File: src/rtl/instr_fetch.sv
// Instruction fetch unit: issues one instruction-memory read per fetch, holds
// the returned word for the decoder until it is accepted, and discards
// responses or held instructions when a branch flush arrives.
// Optional feature: define IFETCH_TIMEOUT_EN to add a memory-response timeout
// that raises a sticky o_err and stops fetching.
module instr_fetch #(
  parameter int ADDR_W      = 64,
  parameter int INSTR_W     = 32,
  parameter int TIMEOUT_CYC = 16
) (
  input  logic               clk,
  input  logic               reset,
  input  logic               start_sig,
  input  logic               end_sig,
  input  logic               i_flush,
  input  logic [ADDR_W-1:0]  i_pc,
  output logic               o_imem_req,
  output logic [ADDR_W-1:0]  o_imem_addr,
  input  logic               i_imem_rvalid,
  input  logic [INSTR_W-1:0] i_imem_rdata,
  output logic               o_valid,
  input  logic               i_ready,
  output logic [INSTR_W-1:0] o_instr,
  output logic [ADDR_W-1:0]  o_instr_pc,
  output logic               o_done,
  output logic               o_err
);

  typedef enum logic [2:0] {
    S_IDLE,
    S_REQ,
    S_WAIT,
    S_HOLD,
    S_DONE
  } state_t;

  state_t              state;
  state_t              state_nxt;
  logic [ADDR_W-1:0]   req_pc;
  logic                flush_pending;
  logic                rsp_arrive;
  logic                rsp_drop;
  logic                rsp_take;
  logic                timeout;

  // A response is only meaningful in WAIT; a flush seen now or earlier in
  // this WAIT turns it into a discard.
  assign rsp_arrive = (state == S_WAIT) && i_imem_rvalid;
  assign rsp_drop   = rsp_arrive && (flush_pending || i_flush);
  assign rsp_take   = rsp_arrive && !rsp_drop;

`ifdef IFETCH_TIMEOUT_EN
  localparam int CNT_W = $clog2(TIMEOUT_CYC + 1);
  logic [CNT_W-1:0] wait_cnt;

  // Fires on the last of TIMEOUT_CYC consecutive WAIT cycles without data.
  assign timeout = (state == S_WAIT) && !i_imem_rvalid &&
                   (wait_cnt == CNT_W'(TIMEOUT_CYC - 1));

  // Count WAIT cycles spent without a response; restart on any other cycle.
  always_ff @(posedge clk) begin
    if (reset) begin
      wait_cnt <= '0;
    end else if ((state == S_WAIT) && !i_imem_rvalid) begin
      wait_cnt <= wait_cnt + 1'b1;
    end else begin
      wait_cnt <= '0;
    end
  end

  // Sticky error flag, cleared only by reset.
  always_ff @(posedge clk) begin
    if (reset) begin
      o_err <= 1'b0;
    end else if (timeout) begin
      o_err <= 1'b1;
    end
  end
`else
  logic unused_timeout_cfg;
  assign unused_timeout_cfg = (TIMEOUT_CYC > 0);
  assign timeout            = 1'b0;
  assign o_err              = 1'b0;
`endif

  // State register.
  always_ff @(posedge clk) begin
    // NOTE: sequential state uses non-blocking assignments so every register
    // samples pre-edge values regardless of block evaluation order.
    if (reset) begin
      state <= S_IDLE;
    end else begin
      state <= state_nxt;
    end
  end

  // Next-state logic.
  always_comb begin
    // NOTE: default first so every path assigns state_nxt and no latch forms.
    state_nxt = state;
    unique case (state)
      S_IDLE: begin
        if (end_sig) begin
          state_nxt = S_DONE;
        end else if (start_sig) begin
          state_nxt = S_REQ;
        end
      end
      S_REQ: state_nxt = S_WAIT;
      S_WAIT: begin
        if (timeout) begin
          state_nxt = S_DONE;
        end else if (rsp_take) begin
          state_nxt = S_HOLD;
        end else if (rsp_drop) begin
          state_nxt = end_sig ? S_DONE : S_REQ;
        end
      end
      S_HOLD: begin
        // Flush outranks the handshake: the held word is treated as unused.
        if (i_flush || i_ready) begin
          if (end_sig) begin
            state_nxt = S_DONE;
          end else if (i_flush || start_sig) begin
            state_nxt = S_REQ;
          end else begin
            state_nxt = S_IDLE;
          end
        end
      end
      S_DONE:  state_nxt = S_DONE;
      default: state_nxt = S_IDLE;
    endcase
  end

  // Moore outputs decoded from the current state.
  always_comb begin
    o_imem_req  = (state == S_REQ);
    o_imem_addr = (state == S_REQ) ? i_pc : '0;
    o_done      = (state == S_DONE);
  end

  // Request PC capture, flush tracking and the held instruction.
  always_ff @(posedge clk) begin
    if (reset) begin
      req_pc        <= '0;
      flush_pending <= 1'b0;
      o_valid       <= 1'b0;
      o_instr       <= '0;
      o_instr_pc    <= '0;
    end else begin
      if (state == S_REQ) begin
        req_pc <= i_pc;
      end

      if ((state == S_WAIT) && !i_imem_rvalid && !timeout) begin
        flush_pending <= flush_pending | i_flush;
      end else begin
        flush_pending <= 1'b0;
      end

      if (rsp_take) begin
        o_valid    <= 1'b1;
        o_instr    <= i_imem_rdata;
        o_instr_pc <= req_pc;
      end else if ((state == S_HOLD) && (i_flush || i_ready)) begin
        o_valid <= 1'b0;
      end
    end
  end

endmodule

File: config.mk
export PLATFORM = asap7
export DESIGN_NAME = instr_fetch
export DESIGN_NICKNAME = d
export VERILOG_FILES = /design/src/rtl/instr_fetch.sv
export SDC_FILE = /design/constraint.sdc
export NUM_CORES = 1
export LEC_CHECK = 0
export BUFFER_PORTS_ARGS = -buffer_cell BUFx3_ASAP7_75t_R
export CAP_MARGIN = 15
export CORE_MARGIN = 2
export CORE_UTILIZATION = 52
export CORNER = BC
export CTS_CLUSTER_SIZE = 8
export DETAILED_ROUTE_END_ITERATION = 6
export GPL_TIMING_DRIVEN = 0
export PLACE_DENSITY = 0.86
export SLEW_MARGIN = 25
export SYNTH_ARGS = -nofsm -noshare
export SYNTH_HDL_FRONTEND = slang
export SYNTH_SLANG_ARGS = --single-unit
File: constraint.sdc
# times in ps, capacitances in fF
create_clock -name clk -period 240 [get_ports clk]
set_input_delay 36 -clock clk [delete_from_list [all_inputs] [get_ports clk]]
set_output_delay 36 -clock clk [all_outputs]
set_load 1 [all_outputs]
## Word level (Yosys, flattened, before mapping)

Index checks and enable logic that the tools add are counted.

- Multiplexer cells: 12
- Bitwise gates (word level): 2
- Reduce and logical (&&, ||, !) cells: 14
- Equality and inequality tests: 7

Operators with widths:

| cell | count |
|---|---|
| $mux W64 | 1 |
| $mux W3 | 7 |
| $pmux W3 S5 | 1 |
| $eq A3 B2 Y1 const B | 2 |
| $ne A3 B3 Y1 const B | 2 |
| $logic_and A1 B1 Y1 | 5 |
| $eq A3 B1 Y1 const B | 1 |
| $eq A3 B3 Y1 const B | 1 |
| $logic_not A3 Y1 | 1 |
| $logic_or A1 B1 Y1 | 3 |
| $mux W1 | 3 |
| $reduce_and A3 Y1 | 1 |
| $logic_not A1 Y1 | 2 |
| $ne A2 B2 Y1 const B | 1 |
| $reduce_bool A2 Y1 | 1 |
| $reduce_or A2 Y1 | 1 |
| $not A1 Y1 | 1 |
| $or A1 B1 Y1 | 1 |

- Output and inout port bits: 164
- Flip-flop bits (word level): 165
- Word-level logic and storage cells: 41
- Input port bits: 103

## Longest topological paths before layout

Gate-level depths: netlist (run 1).

- Depth after elaboration: 7
- Depth in mapped cells: 7

## Least setup slack after synthesis (run 1)

OpenSTA, ideal clock, no wires.

- Path type: register to output
- Start: reg state[2]
- End: out o_imem_addr[10]
- Stages on the path, launching flop included: 7
- Required time: 204.0 ps
- Data arrival time: 164.5 ps
- Path slack: 39.5 ps
- Cell sequence: DFFHQNx1 -> INVx1 -> OR3x1 -> INVx1 -> BUFx2 -> BUFx2 -> AND2x2

- Longest elaborated chain between the ends: 2

RTL lines:

| item | line | RTL |
|---|---|---|
| from (decl) | 37 | `state_t state;` |
| from (signal assigned) | 93 | `state <= state_nxt;` |
| $eq A3 B1 Y1 | 139 | `o_imem_addr = (state == S_REQ) ? i_pc : '0;` |
| $mux W64 | 139 |  |
| to (decl) | 18 | `output logic [ADDR_W-1:0] o_imem_addr,` |

No other way between the ends.

## Worst setup path in the final report (run 1)

- Start: reg state[2]
- End: out o_imem_addr[30]

The elaborated chain is that of the path after synthesis.

==> results of run 1 <==
## worst paths after layout
kind / startpoint / end / slack (ps) / cells after the start
setup / recovery: state[2] / o_imem_addr[30] / -13 / 7
hold / removal: i_pc[14] / req_pc[14] / 5 / 3
setup reg to reg: state[0] / o_instr[26] / 46 / 7
hold reg to reg: o_valid / o_valid / 46 / 2
## cells in the mapped netlist
library cell,count,share of area
DFFHQNx1,165,0.48
OA211x2,165,0.19
NAND2x1,132,0.11
INVx1,107,0.047
AND2x2,66,0.057
BUFx2,33,0.024
OR2x2,31,0.027
BUFx6f,12,0.017
BUFx4f,10,0.012
BUFx3,6,0.0052
AND3x1,2,0.0017
OA21x2,2,0.0020
OR3x1,2,0.0017
OR4x1,2,0.0020
AND2x4,1,0.0015
AND5x2,1,0.0029
AO21x1,1,0.00087
AO221x1,1,0.0015
AOI21x1,1,0.0012
BUFx12f,1,0.0026
NOR2x1,1,0.00087
NOR3x1,1,0.0016
OA31x2,1,0.0022
OAI21x1,1,0.0012
OR5x1,1,0.0012
TIELOx1,1,0.00044
## power breakdown
group / internal, W / leakage [nW] / switching [W] / total, W
logic: 0.000238 / 77.7 / 0.000163 / 0.000402
registers: 0.00112 / 27.2 / 0.0000354 / 0.00115
clock network: 0.000687 / 5.91 / 0.000417 / 0.00110
total: 0.00204 / 111 / 0.000615 / 0.00266
## final cells by class
type | instances | area share
inverters | 107 | 0.0333
clock buffers | 26 | 0.0404
repair buffers | 343 | 0.213
well taps | 100 | 0.0206
multi-input cells | 412 | 0.301
clock inverters | 6 | 0.00370
tie cells | 1 | 0.000308
flip-flops and latches | 165 | 0.339
plain buffers | 61 | 0.0492
## registers in the layout, summed over array words and instances (netlist names)
register       flops
o_instr           32
o_instr_pc        64
req_pc            64
state              3
flush_pending      1
o_valid            1
## kinds of logic (layout without fill, tap and decap cells)
logic type / after synthesis / in the layout
other: 1 / 1
flip-flops: 165 / 165
buffers and inverters: 169 / 543
AND/OR/NAND/NOR: 240 / 240
AO/OA/AOI/OAI: 172 / 172
## layer usage
layer / track usage / up-vias
M1: - / 3158
M2: 0.190 / 4220
M3: 0.193 / 555
M4: 0.0592 / 160
M5: 0.0475 / 6
M6: 0 / 6
M7: 0 / -
## critical path, stage by stage (launching register included)
cell,delay (ps)
DFFHQNx2,44
INVx2,7
OR3x1,24
INVx2,12
BUFx12f,17
BUFx6f,17
AND2x2,15
BUFx3,12
## metrics by stage
| stage | hold slack [ps] | cell area (um2) | setup TNS (ps) | util |
|---|---|---|---|---|
| floorplan | 30.7 | 100 | 0 | - |
| global placement | 44.1 | 127 | 0 | 0.678 |
| detailed placement | 44.2 | 127 | 0 | 0.678 |
| CTS | 2.82 | 141 | -660 | 0.758 |
| global route | 0.943 | 142 | -1130 | 0.760 |
| finish | 5.10 | 142 | -580 | 0.760 |
## timing repair
item                                    in CTS  in global routing
hold buffers                                67                  0
setup buffers                                7                  2
resized for setup                           60                 13
endpoints found under the setup margin      65                 65
gates cloned                                 4                  0
pin swaps                                   11                  5
hold endpoints to repair                    67                  0
## cell usage in the layout, fill, tap and decap left out
cell type / instances
BUFx3: 262
OA211x2: 165
DFFHQNx1: 164
NAND2x1: 132
INVx1: 104
BUFx2: 96
AND2x2: 47
BUFx6f: 31
OR2x2: 31
AND2x4: 20
BUFx10: 16
BUFx4f: 13
BUFx12f: 6
BUFx24: 4
INVx2: 3
INVx3: 3
INVx5: 3
OR3x1: 2
OR4x1: 2
AND3x1: 2
OA21x2: 2
NOR2x1: 1
OR5x1: 1
AND5x2: 1
OAI21x1: 1
OA31x2: 1
AO221x1: 1
NOR3x1: 1
AO21x1: 1
AOI21x1: 1
TIELOx1: 1
BUFx4: 1
BUFx12: 1
DFFHQNx2: 1
==> key figures, run 1 <==
Run status
  • Outcome: complete, but fails checks
  • Violated checks: negative setup slack

CTS
  • CTS root buf: BUFx4
  • Max Root-Sink Buffers: 2
  • H-tree Lvls: 4
  • CTS tree: built
  • Clock Pin Slew Worst Setup and Hold Paths: 14 ps
  • Num CTS Buffers: 17
  • Clk sink count: 165
  • Worst skew pair latency: 62 ps

Detailed routing
  • M2 WL: 919 um
  • Vias post-DR: 8105
  • DR WL M3: 1240 um
  • Drt drc: 0
  • Routed wl M4: 358 um
  • Via/cell ratio: 6.64
  • Initial DRC Count: 156
  • WL/cell: 2.23 um
  • Final wirelength: 2720 um
  • Post-DRT Antenna Nets: 0
  • DRT Pass-1 Iters: 4

Worst hold path
  • Worst hold path type: input port to register

STA
  • Layout Skew: 3.47 ps
  • Slew @ Worst Pin: 64.4 ps
  • Slew Limit Fails: 0
  • Final WS setup: -12.9 ps
  • Peak Freq: 3950 MHz
  • Final hold violations: 0
  • Final min period: 253 ps
  • Tcrit/Tclk final: 1.05
  • Final setup vio count: 59
  • Rel. slew slack: 0.799
  • RSZ-0062 raised after global routing: true

GRT
  • GR Util All Layers: 0.0995
  • Pin count of the biggest net entering global routing: 17
  • Overflow after GRT: 0
  • Wire length of the first global-routing pass: 4080 um
  • Vias in the first global route: 7798

Power and ir drop
  • Leak Pwr: 111 nW
  • Total power: 0.00266 W
  • PD cells: 18800 nW/um2
  • Max VDD drop: 8690 uV

Final layout
  • P&R area growth vs syn: 41.2%
  • Final Non-Filler Cells: 1221
  • Layout cell share with drive strength beyond 1: 0.631
  • Layout Nets: 1211
  • Register area: 48.1 um2
  • Ant. Diodes: 0
  • Filler cells: 869
  • Area of the multi-input gates: 42.6 um2

Floorplan
  • Starting density of the core: 0.538
  • DIE AREA: 320 um2
  • I/O Pins: 267
  • Die width: 17.9 um
  • # rows: 50
  • Die extent in y: 17.9 um
  • Core area: 187 um2

Yosys
  • Synth unique cells: 26
  • Synthesized instance count: 747
  • Synth warn: 1
  • Synthesized Nets: 850
  • Largest family of logic cells by synthesized area: simple AND/OR/NAND/NOR gates
  • Simple-Gate Fraction of Synth Area: 0.213
  • Yosys reg bits: 165
  • Mapped Avg Cell Area: 0.134 um2
  • Syn Std Cell Area: 100 um2
  • Synthesized-area fraction occupied by adder cells: 0
  • Post-synthesis sequential area ratio: 0.479
  • Post-synthesis xor/xnor area fraction: 0
  • Compound-Gate Fraction of Synth Area: 0.200

Placement
  • Routability cong.: 0.553
  • Post-DP HPWL: 1990 um
  • Port Buffer Count: 265
  • Dpl cells: 1112
  • Setup WS pre-CTS: 2.08 ps

Setup path
  • Crit Path Max Fanout: 8
  • CP startpoint kind: register
  • Crit. End Element: output pin
  • CP Class: register to output pin
  • CP arrival: 217 ps
  • Worst Path Required: 204 ps

Run
  • Max-cap violation count: 0
No activity file was read; power rests on OpenSTA's default activity.
==> run 2: changes to the inputs <==
--- a/constraint.sdc
+++ b/constraint.sdc
@@ -4,2 +4,2 @@
 set_output_delay 36 -clock clk [all_outputs]
-set_load 1 [all_outputs]
+set_load 2 [all_outputs]
==> key figures, run 2 (synthesized netlist as in run 1, its figures left out) <==
Final layout
  • Layout Nets: 1214
  • Most frequent cells in the layout: 237 x BUFx3, 165 x OA211x2, 164 x DFFHQNx1
  • P&R area growth vs syn: 44.7%
  • Filler cells: 821
  • Ant. Diodes: 0
  • Design area: 145 um2
  • Top flop regs: o_instr_pc: 64 flops, req_pc: 64 flops, o_instr: 32 flops
  • Leading cell type in the layout, fill and taps excluded: BUFx3
  • Layout cell share with drive strength beyond 1: 0.632

GRT
  • Vias in the first global route: 7917
  • GR Util All Layers: 0.102
  • Pin count of the biggest net entering global routing: 17
  • Overflow after GRT: 0
  • Wire length of the first global-routing pass: 4180 um

Setup path
  • Worst Path Required: 204 ps
  • Worst Setup SP: state[2]
  • CP arrival: 223 ps
  • WP depth: 7
  • RR Endpoint: o_instr[26]
  • Reg2Reg Launch Point: state[0]
  • Crit path max-delay cell type: DFFHQNx2
  • CP startpoint kind: register
  • CP top delay family: buffers and inverters
  • Worst-path cell chain: INVx2 > OR3x1 > INVx2 > BUFx12f > BUFx12f > AND2x2 > BUFx3
  • R2r setup slk: 47 ps
  • Reg2Reg Depth: 7
  • Bufs and invs on worst path: 5
  • Crit. End Element: output pin
  • Crit Path Max Fanout: 5
  • Crit-path max cell delay: 44 ps
  • Critical Path Sink: o_imem_addr[13]
  • CP Class: register to output pin

STA
  • RSZ-0062 raised after global routing: true
  • Layout Skew: 3.93 ps
  • Slew @ Worst Pin: 68.6 ps
  • Fin Hold WS: 5.20 ps
  • Tcrit/Tclk final: 1.08
  • Final min period: 259 ps
  • Peak Freq: 3860 MHz
  • Final WS setup: -18.9 ps
  • Rel. slew slack: 0.786
  • Final hold violations: 0
  • Final setup vio count: 64
  • Slew Limit Fails: 0

Placement
  • Port Buffer Count: 265
  • Routability cong.: 0.553
  • DP Area: 127 um2
  • Post-DP HPWL: 1990 um

Floorplan
  • Starting density of the core: 0.538
  • # rows: 50
  • Die extent in y: 17.9 um
  • DIE AREA: 320 um2
  • Core area: 187 um2
  • I/O Pins: 267
  • Die width: 17.9 um

Detailed routing
  • Via/cell ratio: 6.84
  • DRT Pass-1 Iters: 4
  • Vias post-DR: 8370
  • Final wirelength: 2910 um
  • WL/cell: 2.38 um
  • Drt drc: 0
  • Initial DRC Count: 153
  • Post-DRT Antenna Nets: 0

Power and ir drop
  • Leak Pwr: 116 nW
  • PD cells: 18600 nW/um2
  • Max VDD drop: 8910 uV

Worst hold path
  • Worst hold path type: input port to register

CTS
  • Max Root-Sink Buffers: 2
  • CTS tree: built
  • Num CTS Buffers: 17
  • Clock Pin Slew Worst Setup and Hold Paths: 14 ps
  • Clk sink count: 165
  • Worst skew pair latency: 62 ps
  • H-tree Lvls: 4
  • CTS root buf: BUFx4

Run status
  • Violated checks: negative setup slack
  • Outcome: complete, but fails checks

Run
  • Max-cap violation count: 0
==> run 2: changes by cell type in the layout (fill, tap and decap cells not counted), sizes merged <==
cell	before	now
BUF	430	433
==> run 2: through the flow <==
stage / util / setup TNS, ps / setup slack, ps / cells / total power [W]
2_1_floorplan: - / 0 / 37.8 / 747 / 0.00140
3_5_place_dp: 0.678 / 0 / 0.861 / 1112 / 0.00153
5_1_grt: 0.779 / -1387 / -26.7 / 1224 / 0.00276
4_1_cts: 0.766 / -743 / -14.1 / 1222 / 0.00269
3_3_place_gp: 0.678 / 0 / 0.899 / 1112 / 0.00153
6_report: 0.779 / -869 / -18.9 / 1224 / 0.00271
==> run 2: report_power, final <==
group / internal [W] / switching (W)
Combinational: 0.000259 / 0.000187
Clock: 0.000688 / 0.000419
Sequential: 0.00112 / 0.0000357
Total: 0.00207 / 0.000642
==> run 2: worst min-delay path by stage <==
stage | from | end | slack (ps) | cells past startpoint
after global placement | reset | o_valid | 44 | 2
final | i_pc[14] | req_pc[14] | 5 | 3
after global routing | i_pc[10] | req_pc[10] | 1 | 3
after CTS | reset | o_valid | 3 | 4
after detailed placement | reset | o_valid | 44 | 2
after floorplan | reset | o_valid | 31 | 1
==> run 2: repair_timing <==
action                                  CTS  global route
hold buffers                             67             0
pin swaps                                13            25
resized for setup                       106            62
endpoints found under the setup margin   65            65
hold endpoints to repair                 67             0
setup buffers                             7             2
gates cloned                              4             3
==> run 2: layout make-up <==
cell class | instances | area (um2) | share of cell area
Buffer | 61 | 7.10 | 0.0489
Clock buffer | 26 | 5.73 | 0.0394
Clock inverter | 6 | 0.525 | 0.00361
Inverter | 107 | 4.72 | 0.0325
Multi-Input combinational cell | 412 | 44.0 | 0.303
Sequential cell | 165 | 48.1 | 0.331
Tap cell | 100 | 2.92 | 0.0201
Tie cell | 1 | 0.0437 | 0.000301
Timing Repair Buffer | 346 | 32.2 | 0.222
==> run 2: metal layers <==
metal	GRT usage	wire length, um	vias to the layer above
M2	0.195	951	4411
M6	0	0	6
M3	0.198	1370	606
M7	0	0	-
M5	0.0521	210	6
M4	0.0582	378	177
M1	-	-	3164
==> run 2: worst register-to-register path, stage delays in order, from the launching register on <==
cell	delay [ps]
DFFHQNx1	39
BUFx3	20
AND2x4	16
AND5x2	29
BUFx6f	18
BUFx12f	20
BUFx4f	21
OA211x2	22
